<file path="src/rtl/ttt_move_ctrl_pkg.sv">
`default_nettype none
// +------------------------------------------------------------------+
// | Module   : ttt_move_ctrl_pkg                                     |
// | Brief    : Shared types and constants for the TicTacToe move     |
// |            controller (board size, symbols, FSM states, lines).  |
// | Revision : 1.0 - initial release                                 |
// +------------------------------------------------------------------+
package ttt_move_ctrl_pkg;

  // Board geometry
  localparam int NUM_CELLS = 9;
  localparam int NUM_LINES = 8;

  // Symbol encoding shared with the board cells
  localparam logic SYM_X = 1'b0;
  localparam logic SYM_O = 1'b1;

  // Highest legal cell index, last line number, move count one short of a full board
  localparam logic [3:0] LAST_CELL     = 4'(NUM_CELLS - 1);
  localparam logic [2:0] LAST_LINE     = 3'(NUM_LINES - 1);
  localparam logic [3:0] LAST_MOVE_CNT = 4'(NUM_CELLS - 1);

  // Controller states
  typedef enum logic [2:0] {
    ST_CLEAR = 3'd0,
    ST_READY = 3'd1,
    ST_WRITE = 3'd2,
    ST_CHECK = 3'd3,
    ST_DONE  = 3'd4
  } state_t;

  // The three cell indices forming one winning line
  typedef struct packed {
    logic [3:0] a;
    logic [3:0] b;
    logic [3:0] c;
  } line_t;

endpackage
`default_nettype wire

</file>
<file path="src/rtl/ttt_move_ctrl_line_lut.sv">
`default_nettype none
// +------------------------------------------------------------------+
// | Module   : ttt_move_ctrl_line_lut                                |
// | Brief    : Combinational table mapping a line number (0..7) to   |
// |            its three row-major cell indices: rows 0-2, columns   |
// |            3-5, main diagonal 6, anti-diagonal 7.                |
// | Revision : 1.0 - initial release                                 |
// +------------------------------------------------------------------+
module ttt_move_ctrl_line_lut
  import ttt_move_ctrl_pkg::*;
(
  input  logic [2:0] line_sel,
  output line_t      cells
);

  // Constant line table; every 3-bit code is a real line so no fallback is needed
  always_comb begin
    case (line_sel)
      3'd0: cells = '{a: 4'd0, b: 4'd1, c: 4'd2};
      3'd1: cells = '{a: 4'd3, b: 4'd4, c: 4'd5};
      3'd2: cells = '{a: 4'd6, b: 4'd7, c: 4'd8};
      3'd3: cells = '{a: 4'd0, b: 4'd3, c: 4'd6};
      3'd4: cells = '{a: 4'd1, b: 4'd4, c: 4'd7};
      3'd5: cells = '{a: 4'd2, b: 4'd5, c: 4'd8};
      3'd6: cells = '{a: 4'd0, b: 4'd4, c: 4'd8};
      3'd7: cells = '{a: 4'd2, b: 4'd4, c: 4'd6};
    endcase
  end

endmodule
`default_nettype wire

</file>
<file path="src/rtl/ttt_move_ctrl.sv">
`default_nettype none
// +------------------------------------------------------------------+
// | Module   : ttt_move_ctrl                                         |
// | Brief    : TicTacToe game controller. Accepts moves over a       |
// |            valid/ready handshake, writes the nine board cells,   |
// |            alternates turns, rejects illegal moves and scans the |
// |            eight lines one per cycle for a win or a draw.        |
// | Revision : 1.0 - initial release                                 |
// +------------------------------------------------------------------+
module ttt_move_ctrl
  import ttt_move_ctrl_pkg::*;
#(
  parameter logic FIRST_SYMBOL = SYM_X,  // symbol of the first mover
  parameter logic ALT_START    = 1'b0    // 1: first mover alternates per new_game
) (
  input  logic                 clk,
  input  logic                 reset,           // asynchronous, active-low
  input  logic                 new_game,
  input  logic                 move_valid,
  output logic                 move_ready,
  input  logic [3:0]           move_idx,
  input  logic [NUM_CELLS-1:0] cell_valid,
  input  logic [NUM_CELLS-1:0] cell_symbol,
  output logic [NUM_CELLS-1:0] cell_set,
  output logic                 cell_set_symbol,
  output logic                 cell_reset,
  output logic                 turn,
  output logic                 move_ack,
  output logic                 move_err,
  output logic                 game_over,
  output logic                 winner_valid,
  output logic                 winner,
  output logic                 draw,
  output logic [3:0]           move_count
);

  // ---------------------------------------------------------------
  // State and registered outputs
  // ---------------------------------------------------------------
  state_t               state_q,           state_d;
  logic [2:0]           line_q,            line_d;
  logic                 turn_q,            turn_d;
  logic                 start_sym_q,       start_sym_d;
  logic                 new_game_prev_q;
  logic                 move_ready_q,      move_ready_d;
  logic [NUM_CELLS-1:0] cell_set_q,        cell_set_d;
  logic                 cell_set_symbol_q, cell_set_symbol_d;
  logic                 cell_reset_q,      cell_reset_d;
  logic                 move_ack_q,        move_ack_d;
  logic                 move_err_q,        move_err_d;
  logic                 game_over_q,       game_over_d;
  logic                 winner_valid_q,    winner_valid_d;
  logic                 winner_q,          winner_d;
  logic                 draw_q,            draw_d;
  logic [3:0]           move_count_q,      move_count_d;

  // ---------------------------------------------------------------
  // Line lookup and per-cycle decode
  // ---------------------------------------------------------------
  line_t line_cells;
  logic  line_win;
  logic  accept;
  logic  move_illegal;
  logic  new_game_rise;

  ttt_move_ctrl_line_lut u_line_lut (
    .line_sel (line_q),
    .cells    (line_cells)
  );

  // Current line wins when all three cells hold the symbol of the player who just moved
  always_comb begin
    line_win = cell_valid[line_cells.a] & cell_valid[line_cells.b] & cell_valid[line_cells.c] &
               (cell_symbol[line_cells.a] == turn_q) &
               (cell_symbol[line_cells.b] == turn_q) &
               (cell_symbol[line_cells.c] == turn_q);
  end

  // Handshake qualification; new_game blocks acceptance in the same cycle
  always_comb begin
    accept        = move_valid & move_ready_q & ~new_game;
    move_illegal  = (move_idx > LAST_CELL) || cell_valid[move_idx];
    new_game_rise = new_game & ~new_game_prev_q;
  end

  // Next-state and next-output logic for the game FSM
  always_comb begin
    state_d           = state_q;
    line_d            = line_q;
    turn_d            = turn_q;
    move_ready_d      = move_ready_q;
    cell_set_d        = '0;
    cell_set_symbol_d = 1'b0;
    cell_reset_d      = 1'b0;
    move_ack_d        = 1'b0;
    move_err_d        = 1'b0;
    game_over_d       = game_over_q;
    winner_valid_d    = winner_valid_q;
    winner_d          = winner_q;
    draw_d            = draw_q;
    move_count_d      = move_count_q;

    // Start symbol flips once per new_game request, not once per held cycle
    start_sym_d = (ALT_START && new_game_rise) ? ~start_sym_q : start_sym_q;

    if (new_game) begin
      // Abort whatever is in flight; CLEAR wipes any cell already committed
      state_d        = ST_CLEAR;
      cell_reset_d   = 1'b1;
      move_ready_d   = 1'b0;
      line_d         = '0;
      turn_d         = start_sym_d;
      game_over_d    = 1'b0;
      winner_valid_d = 1'b0;
      winner_d       = 1'b0;
      draw_d         = 1'b0;
      move_count_d   = '0;
    end else begin
      case (state_q)
        ST_CLEAR: begin
          state_d        = ST_READY;
          move_ready_d   = 1'b1;
          line_d         = '0;
          turn_d         = start_sym_q;
          game_over_d    = 1'b0;
          winner_valid_d = 1'b0;
          winner_d       = 1'b0;
          draw_d         = 1'b0;
          move_count_d   = '0;
        end

        ST_READY: begin
          if (accept) begin
            if (move_illegal) begin
              move_err_d = 1'b1;
            end else begin
              // Strobe lands in the WRITE cycle as a registered one-hot
              state_d           = ST_WRITE;
              move_ready_d      = 1'b0;
              cell_set_d        = NUM_CELLS'(1) << move_idx;
              cell_set_symbol_d = turn_q;
            end
          end
        end

        ST_WRITE: begin
          // Cells capture the write at the end of this cycle; scanning starts next
          state_d = ST_CHECK;
          line_d  = '0;
        end

        ST_CHECK: begin
          if (line_win) begin
            state_d        = ST_DONE;
            move_ready_d   = 1'b1;
            game_over_d    = 1'b1;
            winner_valid_d = 1'b1;
            winner_d       = turn_q;
            move_count_d   = move_count_q + 4'd1;
          end else if (line_q == LAST_LINE) begin
            move_count_d = move_count_q + 4'd1;
            move_ready_d = 1'b1;
            if (move_count_q == LAST_MOVE_CNT) begin
              state_d     = ST_DONE;
              game_over_d = 1'b1;
              draw_d      = 1'b1;
            end else begin
              state_d    = ST_READY;
              turn_d     = ~turn_q;
              move_ack_d = 1'b1;
            end
          end else begin
            line_d = line_q + 3'd1;
          end
        end

        ST_DONE: begin
          // Keep draining moves so the source never stalls; all are rejected
          if (accept) begin
            move_err_d = 1'b1;
          end
        end

        default: begin
          state_d      = ST_CLEAR;
          cell_reset_d = 1'b1;
          move_ready_d = 1'b0;
        end
      endcase
    end
  end

  // State and output registers
  always_ff @(posedge clk or negedge reset) begin
    if (!reset) begin
      state_q           <= ST_CLEAR;
      line_q            <= '0;
      turn_q            <= FIRST_SYMBOL;
      start_sym_q       <= FIRST_SYMBOL;
      new_game_prev_q   <= 1'b0;
      move_ready_q      <= 1'b0;
      cell_set_q        <= '0;
      cell_set_symbol_q <= 1'b0;
      cell_reset_q      <= 1'b1;
      move_ack_q        <= 1'b0;
      move_err_q        <= 1'b0;
      game_over_q       <= 1'b0;
      winner_valid_q    <= 1'b0;
      winner_q          <= 1'b0;
      draw_q            <= 1'b0;
      move_count_q      <= '0;
    end else begin
      state_q           <= state_d;
      line_q            <= line_d;
      turn_q            <= turn_d;
      start_sym_q       <= start_sym_d;
      new_game_prev_q   <= new_game;
      move_ready_q      <= move_ready_d;
      cell_set_q        <= cell_set_d;
      cell_set_symbol_q <= cell_set_symbol_d;
      cell_reset_q      <= cell_reset_d;
      move_ack_q        <= move_ack_d;
      move_err_q        <= move_err_d;
      game_over_q       <= game_over_d;
      winner_valid_q    <= winner_valid_d;
      winner_q          <= winner_d;
      draw_q            <= draw_d;
      move_count_q      <= move_count_d;
    end
  end

  // Outputs come straight from flops; ready is additionally masked by a
  // same-cycle new_game so a simultaneous move is visibly refused
  always_comb begin
    move_ready      = move_ready_q & ~new_game;
    cell_set        = cell_set_q;
    cell_set_symbol = cell_set_symbol_q;
    cell_reset      = cell_reset_q;
    turn            = turn_q;
    move_ack        = move_ack_q;
    move_err        = move_err_q;
    game_over       = game_over_q;
    winner_valid    = winner_valid_q;
    winner          = winner_q;
    draw            = draw_q;
    move_count      = move_count_q;
  end

endmodule
`default_nettype wire

</file>
<file path="config.mk">
export PLATFORM = asap7
export DESIGN_NAME = ttt_move_ctrl
export DESIGN_NICKNAME = d
export VERILOG_FILES = /design/src/rtl/ttt_move_ctrl_pkg.sv /design/src/rtl/ttt_move_ctrl_line_lut.sv /design/src/rtl/ttt_move_ctrl.sv
export SDC_FILE = /design/constraint.sdc
export NUM_CORES = 1
export LEC_CHECK = 0
export BUFFER_PORTS_ARGS = -buffer_cell BUFx4_ASAP7_75t_R
export CORE_AREA = 1.5 1.5 8 14.5
export CORNER = BC
export DETAILED_ROUTE_END_ITERATION = 8
export DIE_AREA = 0 0 9.5 16
export GPL_ROUTABILITY_DRIVEN = 0
export HOLD_SLACK_MARGIN = 5.0
export PLACE_DENSITY = 0.68
export SLEW_MARGIN = 10
export SYNTH_ARGS = -nofsm -noshare
export SYNTH_HDL_FRONTEND = slang
export SYNTH_SLANG_ARGS = --single-unit
</file>
<file path="constraint.sdc">
# times in ps, capacitances in fF
create_clock -name clk -period 360 [get_ports clk]
set_input_delay 18 -clock clk [delete_from_list [all_inputs] [get_ports clk]]
set_output_delay 18 -clock clk [all_outputs]
set_load 1 [all_outputs]
</file>
<file path="asap7_excerpts/config.mk">
# From asap7/config.mk (excerpt)
# The design's config.mk overrides what is set with ?=.
export DONT_USE_CELLS          = *x1p*_ASAP7* *xp*_ASAP7*
export DONT_USE_CELLS          += SDF* ICG*
export IO_PLACER_H             ?= M4
export IO_PLACER_V             ?= M5
export MIN_ROUTING_LAYER       ?= M2
export MIN_CLK_ROUTING_LAYER   ?= M4
export MAX_ROUTING_LAYER       ?= M7
</file>
<file path="asap7_excerpts/tech.lef">
# From asap7/lef/asap7_tech_1x_201209.lef (excerpt)
LAYER M2
  TYPE ROUTING ;
  DIRECTION HORIZONTAL ;
  WIDTH 0.018 ;
  PITCH 0.045 0.036 ;
END M2
LAYER M3
  TYPE ROUTING ;
  DIRECTION VERTICAL ;
  PITCH 0.036 ;
  WIDTH 0.018 ;
END M3
LAYER M4
  TYPE ROUTING ;
  DIRECTION HORIZONTAL ;
  PITCH 0.048 ;
  WIDTH 0.024 ;
END M4
LAYER M5
  TYPE ROUTING ;
  DIRECTION VERTICAL ;
  PITCH 0.048 ;
  WIDTH 0.024 ;
END M5
LAYER M6
  TYPE ROUTING ;
  DIRECTION HORIZONTAL ;
  PITCH 0.064 ;
  WIDTH 0.032 ;
END M6
LAYER M7
  TYPE ROUTING ;
  DIRECTION VERTICAL ;
  PITCH 0.064 ;
  WIDTH 0.032 ;
  TYPE ROUTING ;
  DIRECTION VERTICAL ;
END M7
# From asap7/lef/asap7sc7p5t_28_R_1x_220121a.lef (excerpt)
SITE asap7sc7p5t
  CLASS CORE ;
  SIZE 0.054 BY 0.270 ;
END asap7sc7p5t
</file>
<file path="asap7_excerpts/setRC.tcl">
# From asap7/setRC.tcl (excerpt)
# kohm/um and fF/um, for estimates until the routed wires are extracted.
set_layer_rc -layer M2 -resistance 4.62311E-02 -capacitance 1.84542E-01
set_layer_rc -layer M3 -resistance 3.63251E-02 -capacitance 1.53955E-01
set_layer_rc -layer M4 -resistance 2.03083E-02 -capacitance 1.89434E-01
set_layer_rc -layer M5 -resistance 1.93005E-02 -capacitance 1.71593E-01
set_layer_rc -layer M6 -resistance 1.18619E-02 -capacitance 1.76146E-01
set_layer_rc -layer M7 -resistance 1.25311E-02 -capacitance 1.47030E-01
set_wire_rc -signal -resistance 3.23151E-02 -capacitance 1.73323E-01
set_wire_rc -clock -resistance 5.13971E-02 -capacitance 1.44549E-01
</file>
<file path="asap7_excerpts/cells.lib">
/* Excerpt of the cell library that the flow read, with its values unchanged. It holds, for a
   selection of cell families, the type with the most total area after synthesis of the first run.
   It also covers part of the worst setup path after layout of the first run. Some of that path's
   arcs have their delay table, in full. The other tables are samples, cut to their first index
   points. Units and nominal conditions, the same in each file, are given once. Everything else is
   left out. */
/* asap7/lib/NLDM/asap7sc7p5t_AO_RVT_FF_nldm_211120.lib.gz */
library (asap7sc7p5t_AO_RVT_FF_nldm_211120) {
  delay_model : table_lookup;
  capacitive_load_unit (1,ff);
  leakage_power_unit : "1pW";
  time_unit : "1ps";
  voltage_unit : "1V";
  nom_temperature : 0;
  nom_voltage : 0.77;
  operating_conditions (PVT_0P77V_0C) {
    process : 1;
    temperature : 0;
    voltage : 0.77;
  }
  cell (AO21x1_ASAP7_75t_R) {
    area : 0.08748;
    leakage_power () {
      value : 82.0151;
    }
    pin (Y) {
      direction : output;
      function : "(A1 * A2) + (B)";
      max_capacitance : 46.08;
    }
    pin (A1) {
      direction : input;
      capacitance : 0.620008;
      rise_capacitance : 0.620008;
      fall_capacitance : 0.611597;
    }
    pin (A2) {
      direction : input;
      capacitance : 0.634173;
      rise_capacitance : 0.634173;
      fall_capacitance : 0.634001;
    }
    pin (B) {
      direction : input;
      capacitance : 0.634463;
      rise_capacitance : 0.626818;
      fall_capacitance : 0.634463;
    }
  }
}
/* asap7/lib/NLDM/asap7sc7p5t_INVBUF_RVT_FF_nldm_220122.lib.gz */
library (asap7sc7p5t_INVBUF_RVT_FF_nldm_211120) {
  cell (INVx1_ASAP7_75t_R) {
    area : 0.04374;
    leakage_power () {
      value : 32.6162;
    }
    pin (Y) {
      direction : output;
      function : "!A";
      max_capacitance : 46.08;
    }
    pin (A) {
      direction : input;
      capacitance : 0.683716;
      rise_capacitance : 0.683678;
      fall_capacitance : 0.683716;
    }
  }
}
/* asap7/lib/NLDM/asap7sc7p5t_OA_RVT_FF_nldm_211120.lib.gz */
library (asap7sc7p5t_OA_RVT_FF_nldm_211120) {
  lu_table_template (delay_template_7x7_x1) {
    variable_1 : input_net_transition;
    variable_2 : total_output_net_capacitance;
  }
  cell (OA21x2_ASAP7_75t_R) {
    area : 0.10206;
    pin (Y) {
      direction : output;
      function : "(A1 * B) + (A2 * B)";
      max_capacitance : 92.16;
      timing () {
        related_pin : "A2";
        timing_sense : positive_unate;
        timing_type : combinational;
        cell_fall (delay_template_7x7_x1) {
          index_1 ("5, 10, 20, 40, 80, 160, 320");
          index_2 ("1.44, 2.88, 5.76, 11.52, 23.04, 46.08, 92.16");
          values ( \
            "16.8908, 19.3758, 23.4994, 30.7403, 44.3639, 71.1847, 124.669", \
            "18.2879, 20.7219, 24.8418, 32.0861, 45.7278, 72.5619, 126.048", \
            "21.2878, 23.7336, 27.8441, 35.063, 48.6815, 75.5031, 128.989", \
            "25.9783, 28.526, 32.736, 40.0696, 53.6931, 80.4713, 133.941", \
            "32.7493, 35.4234, 39.6951, 47.078, 60.8561, 87.7316, 141.215", \
            "42.1868, 45.1017, 49.6483, 57.189, 70.8879, 97.8209, 151.503", \
            "55.9443, 59.1944, 64.178, 72.1613, 86.1501, 112.922, 166.247" \
          );
        }
      }
    }
    pin (A1) {
      direction : input;
      capacitance : 0.618357;
      rise_capacitance : 0.61012;
      fall_capacitance : 0.618357;
    }
    pin (A2) {
      direction : input;
      capacitance : 0.64849;
      rise_capacitance : 0.64849;
      fall_capacitance : 0.648421;
    }
    pin (B) {
      direction : input;
      capacitance : 0.636321;
      rise_capacitance : 0.636321;
      fall_capacitance : 0.629252;
    }
  }
}
/* asap7/lib/NLDM/asap7sc7p5t_SIMPLE_RVT_FF_nldm_211120.lib.gz */
library (asap7sc7p5t_SIMPLE_RVT_FF_nldm_250407) {
  lu_table_template (delay_template_7x7) {
    variable_1 : input_net_transition;
    variable_2 : total_output_net_capacitance;
  }
  cell (AND2x2_ASAP7_75t_R) {
    area : 0.08748;
    cell_leakage_power : 91.3895;
    leakage_power () {
      value : 91.3895;
    }
    pin (Y) {
      direction : output;
      function : "(A * B)";
      max_capacitance : 92.16;
    }
    pin (A) {
      direction : input;
      capacitance : 0.565527;
      rise_capacitance : 0.565527;
      fall_capacitance : 0.554236;
    }
    pin (B) {
      direction : input;
      capacitance : 0.577011;
      rise_capacitance : 0.576139;
      fall_capacitance : 0.577011;
    }
  }
  cell (AND4x1_ASAP7_75t_R) {
    area : 0.10206;
    pin (Y) {
      direction : output;
      function : "(A * B * C * D)";
      max_capacitance : 46.08;
      timing () {
        related_pin : "D";
        timing_sense : positive_unate;
        timing_type : combinational;
        cell_fall (delay_template_7x7) {
          index_1 ("5, 10, 20, 40, 80, 160, 320");
          index_2 ("0.72, 1.44, 2.88, 5.76, 11.52, 23.04, 46.08");
          values ( \
            "11.9384, 13.9406, 17.524, 24.3271, 37.7117, 64.3457, 117.561", \
            "13.6485, 15.6408, 19.234, 26.0408, 39.426, 66.0687, 119.294", \
            "16.7006, 18.7098, 22.2957, 29.1226, 42.5212, 69.1663, 122.387", \
            "21.0264, 23.119, 26.7831, 33.6325, 47.0333, 73.6864, 126.929", \
            "26.9469, 29.1574, 32.8986, 39.7511, 53.2112, 79.8744, 133.113", \
            "35.0162, 37.4729, 41.4038, 48.3646, 61.7663, 88.4739, 141.753", \
            "46.4045, 49.2506, 53.579, 60.7597, 74.1975, 100.902, 154.216" \
          );
        }
      }
    }
    pin (A) {
      direction : input;
      capacitance : 0.65759;
      rise_capacitance : 0.656388;
      fall_capacitance : 0.65759;
    }
    pin (B) {
      direction : input;
      capacitance : 0.613859;
      rise_capacitance : 0.613859;
      fall_capacitance : 0.603316;
    }
    pin (C) {
      direction : input;
      capacitance : 0.612111;
      rise_capacitance : 0.612111;
      fall_capacitance : 0.600632;
    }
    pin (D) {
      direction : input;
      capacitance : 0.630056;
      rise_capacitance : 0.630056;
      fall_capacitance : 0.617848;
    }
  }
}
/* asap7/lib/NLDM/asap7sc7p5t_SEQ_RVT_FF_nldm_220123.lib */
library (asap7sc7p5t_SEQ_RVT_FF_nldm_220123) {
  power_lut_template (passive_power_template_7x1) {
    variable_1 : input_transition_time;
  }
  cell (DFFASRHQNx1_ASAP7_75t_R) {
    area : 0.37908;
    leakage_power () {
      value : 190.671;
    }
    pin (QN) {
      direction : output;
      function : "IQN";
      max_capacitance : 46.08;
    }
    pin (CLK) {
      direction : input;
      capacitance : 0.503152;
      rise_capacitance : 0.503152;
      fall_capacitance : 0.502958;
      internal_power () {
        when : "(!D * !RESETN * !SETN * !QN)";
        rise_power (passive_power_template_7x1) {
          index_1 ("5, 10");
          values ( \
            "0.3345, 0.32966" \
          );
        }
      }
    }
    pin (D) {
      direction : input;
      capacitance : 0.623429;
      rise_capacitance : 0.623429;
      fall_capacitance : 0.620511;
    }
    pin (RESETN) {
      direction : input;
      capacitance : 0.802909;
      rise_capacitance : 0.802909;
      fall_capacitance : 0.800303;
    }
    pin (SETN) {
      direction : input;
      capacitance : 1.16446;
      rise_capacitance : 1.16211;
      fall_capacitance : 1.16446;
    }
    ff (IQN,IQNN) {
      clear : "!SETN";
      clocked_on : "CLK";
      next_state : "!D";
      preset : "!RESETN";
    }
  }
}
</file>
# Use of the excerpt's cells after synthesis of the first run
# synth_cells_by_type
lib_cell,n,total_area_um2
DFFASRHQNx1,29,10.993
AND2x2,25,2.187
INVx1,39,1.706
AO21x1,16,1.400
OA21x2,13,1.327
AND4x1,7,0.714
other types (27),133,13.822
total,262,32.149

# Worst setup path after layout of the first run, arc by arc
# Loads are pin plus wire capacitance. Wire resistance can move a delay away from a plain table lookup.
# layout_launch
path_kind,reg-to-reg
launch_clk_at_ps,40.4
# layout_arcs
lib_cell,pins,edges,input_wire_delay_ps,input_transition_ps,fanout,load_fF,arc_delay_ps
DFFASRHQNx1,CLK->QN,rise->fall,0.0,14.7,5,5.31,57.5
BUFx3,A->Y,fall->fall,0.3,40.0,17,13.18,31.3
OA211x2,B->Y,fall->fall,1.6,27.8,1,0.69,31.5
OR4x1,B->Y,fall->fall,0.0,9.2,2,1.37,27.0
AO22x1,A2->Y,fall->fall,0.2,13.4,1,0.79,19.7
AND4x1,D->Y,fall->fall,0.1,8.4,1,0.68,13.0
OA21x2,A2->Y,fall->fall,0.0,6.3,24,22.23,39.7
OAI21x1,A1->Y,fall->rise,6.7,68.1,4,4.75,34.9
OA22x2,B2->Y,rise->rise,0.3,46.2,1,0.66,21.1
# layout_capture
t_arrival_ps,325.5
t_required_ps,388.8
slack_ps,63.3

==> results of run 1 <==
-- tightest hold or removal path: cells and delay by family --
family / cells / cell delay, ps
compound gates: 1 / 5
buf+inv: 1 / 20
simple gates: 1 / 17
-- where the power goes --
part / internal (uW) / switching, uW
clock network: 72.0 / 46.1
registers: 91.3 / 18.6
logic: 108 / 114
total: 271 / 179
-- area by class of cell --
type / instances / area, um2 / area share
timing repair buffer: 58 / 5.67 / 0.138
clock inverter: 1 / 0.0875 / 0.00212
tap: 94 / 2.74 / 0.0665
multi-input combinational: 175 / 17.6 / 0.428
sequential: 29 / 11.0 / 0.267
clock buffer: 7 / 0.977 / 0.0237
inverter: 41 / 1.85 / 0.0449
tie: 29 / 1.27 / 0.0308
-- synth_stat cells (2+ instances only) --
master and instances:
AO221x1 7, OA21x2 13, AND3x1 18, AO22x1 3, AO21x1 16, AOI21x1 8, AND5x1 2, BUFx6f 3
NOR2x1 8, OAI22x1 3, BUFx2 9, INVx1 39, AND2x2 25, OA211x2 12, OR2x2 8, OAI21x1 9
OR3x1 15, BUFx3 3, AND4x1 7, DFFASRHQNx1 29, NAND2x1 8, OR4x1 6
-- layout by cell type, fill, tap and decap left out, types with 8 or more instances in the layout --
master,synthesis,layout
AOI21x1,8,8
TIEHIx1,1,29
BUFx4,0,53
AND3x1,18,18
OR3x1,15,15
AO21x1,16,16
NOR2x1,8,8
AND2x2,25,25
OA211x2,12,12
OR2x2,8,8
DFFASRHQNx1,29,29
OAI21x1,9,9
NAND2x1,8,8
OA21x2,13,13
INVx1,39,39
-- cell families (layout without fill, tap and decap cells) --
group	count (synthesis)	after routing	share of synthesized area
flip-flops	29	29	0.342
other	1	29	0.00136
buffers and inverters	57	107	0.108
AND/OR/NAND/NOR	100	100	0.283
AO/OA/AOI/OAI	74	74	0.260
XOR/XNOR	1	1	0.00499
-- final timing paths --
check,from,slack (ps),cells past startpoint,endpoint
min in group asynchronous,reset,16,3,state_q[1]
min,new_game,9,3,state_q[2]
min reg2reg,draw,40,1,draw
max,line_q[0],63,8,move_ready_q
max reg2reg,line_q[0],63,8,move_ready_q
max in group asynchronous,reset,302,3,cell_reset
-- registers in the layout, indices dropped and copies added (netlist names) --
| signal | cells |
|---|---|
| move_count | 4 |
| cell_set_symbol | 1 |
| line_q | 3 |
| cell_reset | 1 |
| turn | 1 |
| winner | 1 |
| move_ack | 1 |
| cell_set | 9 |
| winner_valid | 1 |
| move_ready_q | 1 |
| state_q | 3 |
| game_over | 1 |
| move_err | 1 |
| draw | 1 |
-- layer usage --
layer	up-vias	global-route usage	share of wire
M1	1032	-	-
M2	1377	0.0969	0.30
M3	120	0.135	0.58
M4	36	0.0179	0.063
M5	0	0.0267	0.054
M6	0	0	0
M7	-	0	0
-- what timing repair did --
item,4_1_cts,5_1_grt
hold buffers,7,0
setup endpoints to repair,0,0
endpoints found under the hold margin,33,0
-- stage by stage --
step	setup slack (ps)	util	hold WS [ps]	power, uW	cell area, um2
6_report	63.3	0.501	8.86	450	41.2
3_5_place_dp	70.0	0.482	27.3	332	39.7
4_1_cts	69.2	0.501	7.21	452	41.2
5_1_grt	54.7	0.501	7.88	465	41.2
3_3_place_gp	74.3	0.482	27.4	330	39.7
2_1_floorplan	111	-	-7.79	301	33.4
==> impl_metrics.json, run 1 <==
{
  "num_antenna_cells": 0,
  "synth_warnings": 1,
  "arrival_ps": 326,
  "slew_headroom": 0.692,
  "dp_cells": 419,
  "io_pins": 49,
  "num_vias": 2565,
  "maxCapViolations": 0,
  "rows": 47,
  "hold_path.class": "in2reg",
  "hold_violations": 0,
  "fin_crit_ps": 297,
  "grt_pass1_vias": 2455,
  "slowest_stage": "DFFASRHQNx1",
  "hpwl_um": 572,
  "cp_slowest_stage_delay_ps": 58,
  "worst_pin_slew_ps": 98.4,
  "synth_seq_cells": 29,
  "grt_max_degree": 30,
  "wl_m3_um": 409,
  "grt-ovfl-total": 0,
  "postSynthCellCount": 262,
  "root_buffer": "BUFx4",
  "p_leak_uw": 0.0225,
  "synth_area_um2": 32.1,
  "start_kind": "register",
  "setup_violations": 0,
  "viasPerCell": 5.91,
  "cts_buffers": 5,
  "area_delta_synth_final_pct": 28.3,
  "synth_top_area_frac": 0.342,
  "ant_nets": 0,
  "final_cells": 434,
  "required_ps": 389,
  "cts.path.max_buffers": 2,
  "worstPathMaxFanout": 24,
  "synth_top_area_cell": "DFFASRHQNx1",
  "drive_above_1_share": 0.379,
  "synth_area_per_cell_um2": 0.123,
  "path_buf_inv": 1,
  "wirelength_um": 704,
  "clock_latency_ps": 41,
  "cts_tree": "done",
  "wl_m4_um": 44,
  "synth.distinct_cells": 33,
  "grt_usage": 0.0578,
  "cpLargestDelayFamily": "compound AO/OA/AOI/OAI gates",
  "die_w_um": 9.50,
  "htree_levels": 2,
  "drt_iter0_markers": 81,
  "synthTopCellsByArea": "DFFASRHQNx1 34%, AND2x2 6.8%, INVx1 5.3%, AND3x1 4.9%, AO21x1 4.4%",
  "die_y_um": 16,
  "drc_errors": 0,
  "crit_chain": "BUFx3 -> OA211x2 -> OR4x1 -> AO22x1 -> AND4x1 -> OA21x2 -> OAI21x1 -> OA22x2",
  "io_buffer_count": 48,
  "cts.repair.resized": 0,
  "fin_crit_sh": 0.824,
  "dr.pass1.iters": 5,
  "fin_skew_ps": 2.37,
  "grt_pass1_wl_mm": 1.14,
  "cp-end-kind": "register",
  "fillers": 483,
  "cts.clk_slew.worst_paths_ps": 15,
  "cts_setup_buffers": 0,
  "core-area_um2": 82.2,
  "clock-sinks": 29,
  "nets": 365,
  "setup_tns_ps": 0,
  "drv_slew": 0,
  "status": "completed",
  "vdd_drop_max_mv": 3.48,
  "m2_length_um": 211,
  "p_per_area_nw_per_um2": 10900,
  "synth_top_flop_cell": "DFFASRHQNx1",
  "max_freq_mhz": 3370,
  "synthArstFlopShare": 1.00,
  "initial_core_util": 0.391,
  "yosysSeqAreaShare": 0.342,
  "die-area_um2": 152,
  "crit_type": "reg2reg",
  "rsz0062_at_grt": "no",
  "wl_per_cell_um": 1.62
}
Power figures use the tool's default switching activity.
==> inputs of run 2 (changes only) <==
Settings changed: PLACE_DENSITY 0.68 to 0.7.
Clock period 360 ps to 270 ps, I/O delays scaled along.
==> run 2 against run 1 <==
  * Wire length rose by 3.4%
  * Non-clock buffer count rose by 5
  * Core utilization rose by 0.62 points
  * Maximum frequency rose by 12%
==> impl_metrics.json, run 2 (synthesis results as in run 1) <==
{
  "setup_violations": 0,
  "grt_usage": 0.0597,
  "placed_area_um2": 40.0,
  "num_vias": 2659,
  "slew_headroom": 0.660,
  "largest_reg_flops": 9,
  "p_leak_uw": 0.0232,
  "final-seq-area_um2": 11.0,
  "rows": 47,
  "worst_pin_slew_ps": 109,
  "drc_errors": 0,
  "nets": 370,
  "crit_start": "line_q[1]",
  "grt_pass1_vias": 2486,
  "hold_slack_ps": 6.65,
  "die_y_um": 16,
  "initial_core_util": 0.391,
  "setup_tns_ps": 0,
  "drive_above_1_share": 0.388,
  "hpwl_um": 572,
  "rsz0062_at_grt": "no",
  "cts_setup_buffers": 0,
  "cts.path.max_buffers": 2,
  "wirelength_um": 728,
  "crit_cells": 9,
  "rr_worst_depth": 9,
  "io_pins": 49,
  "root_buffer": "BUFx4",
  "area_delta_synth_final_pct": 29.8,
  "cts_tree": "done",
  "htree_levels": 2,
  "vdd_drop_max_mv": 2.89,
  "fin_crit_ps": 266,
  "clock-sinks": 29,
  "mostFrequentLayoutCells": "53 x BUFx4, 39 x INVx1, 29 x DFFASRHQNx1, 29 x TIEHIx1, 25 x AND2x2",
  "cpLargestDelayFamily": "compound AO/OA/AOI/OAI gates",
  "path_buf_inv": 2,
  "maxCapViolations": 0,
  "die-area_um2": 152,
  "fin_crit_sh": 0.985,
  "die_w_um": 9.50,
  "crit_chain": "BUFx3 -> AND3x1 -> OR2x2 -> AO221x1 -> AND5x1 -> OA21x2 -> BUFx6f -> OA211x2 -> OA22x2",
  "grt-ovfl-total": 0,
  "arrival_ps": 294,
  "io_buffer_count": 48,
  "cp_slowest_stage_delay_ps": 54,
  "fillers": 453,
  "dr.pass1.iters": 2,
  "ant_nets": 0,
  "dp_cells": 422,
  "worstPathMaxFanout": 24,
  "wl_per_cell_um": 1.66,
  "hold_path.class": "in2reg",
  "cp-end-kind": "register",
  "mostFrequentLayoutCell": "BUFx4",
  "rr_endpoint": "move_ready_q",
  "finalPower_uw": 607,
  "required_ps": 298,
  "num_antenna_cells": 0,
  "grt_pass1_wl_mm": 1.16,
  "endpoint": "move_ready_q",
  "cts_buffers": 5,
  "cts.clk_slew.worst_paths_ps": 16,
  "drt_iter0_markers": 57,
  "hold_violations": 0,
  "drv_slew": 0,
  "grt_max_degree": 30,
  "final_cells": 439,
  "fin_skew_ps": 2.70,
  "r2r_slack_ps": 4,
  "core-area_um2": 82.2,
  "max_freq_mhz": 3760,
  "clock_latency_ps": 41,
  "worstReg2RegStart": "line_q[1]",
  "p_per_area_nw_per_um2": 14500,
  "slowest_stage": "DFFASRHQNx1",
  "crit_type": "reg2reg",
  "start_kind": "register",
  "viasPerCell": 6.06,
  "status": "completed",
  "multi_input_area_um2": 17.6,
  "final_cell_area_um2": 41.7
}
-- run 2: cell count changes in the layout (fill, tap and decap cells not counted), sizes merged --
cell,change
INV,-1
BUF,+6
-- run 2: how the worst min path moves through the flow --
stage                start           to  slack (ps)  cells past startpoint
2_1_floorplan        reset   cell_reset         -12                      0
3_3_place_gp         reset       winner          24                      1
3_5_place_dp         reset       winner          24                      1
4_1_cts        move_idx[2]  cell_set[7]           6                      3
5_1_grt        move_idx[2]  cell_set[7]           7                      3
6_report       move_idx[2]  cell_set[7]           7                      3
-- run 2: metrics by stage --
step	setup slack, ps	util
finish	4.12	0.508
global route	0.0306	0.508
CTS	9.04	0.508
detailed placement	12.2	0.487
global placement	13.7	0.487
floorplan	21.3	-
-- run 2: worst reg2reg max path, stage by stage, from the launching register on --
cell and delay [ps]:
DFFASRHQNx1 54, BUFx3 28, AND3x1 22, OR2x2 15, AO221x1 21, AND5x1 30, OA21x2 18, BUFx6f 19
OA211x2 31, OA22x2 16
-- run 2: report_power, final --
group | switching [uW] | internal [uW] | total (uW)
combinational | 157 | 148 | 304
clock | 60.1 | 98.5 | 159
sequential | 22.0 | 122 | 144
total | 239 | 368 | 607
-- run 2: cell type report --
cell class              count  share of cell area
multi-input cells         175               0.423
flip-flops and latches     29               0.263
repair buffers             63               0.148
well taps                  94              0.0657
inverters                  41              0.0444
tie cells                  29              0.0304
clock buffers               8              0.0251
-- run 2: routing by layer --
layer	track usage	share of wire	wire length, um
M7	0	0	0
M6	0	0	0
M5	0.0296	0.060	44
M4	0.0136	0.051	37
M3	0.142	0.58	424
M2	0.0996	0.30	222
-- run 2: what timing repair did --
item | CTS | global route
endpoints found under the hold margin | 37 | 0
hold buffers | 9 | 0
resized for setup | 0 | 0
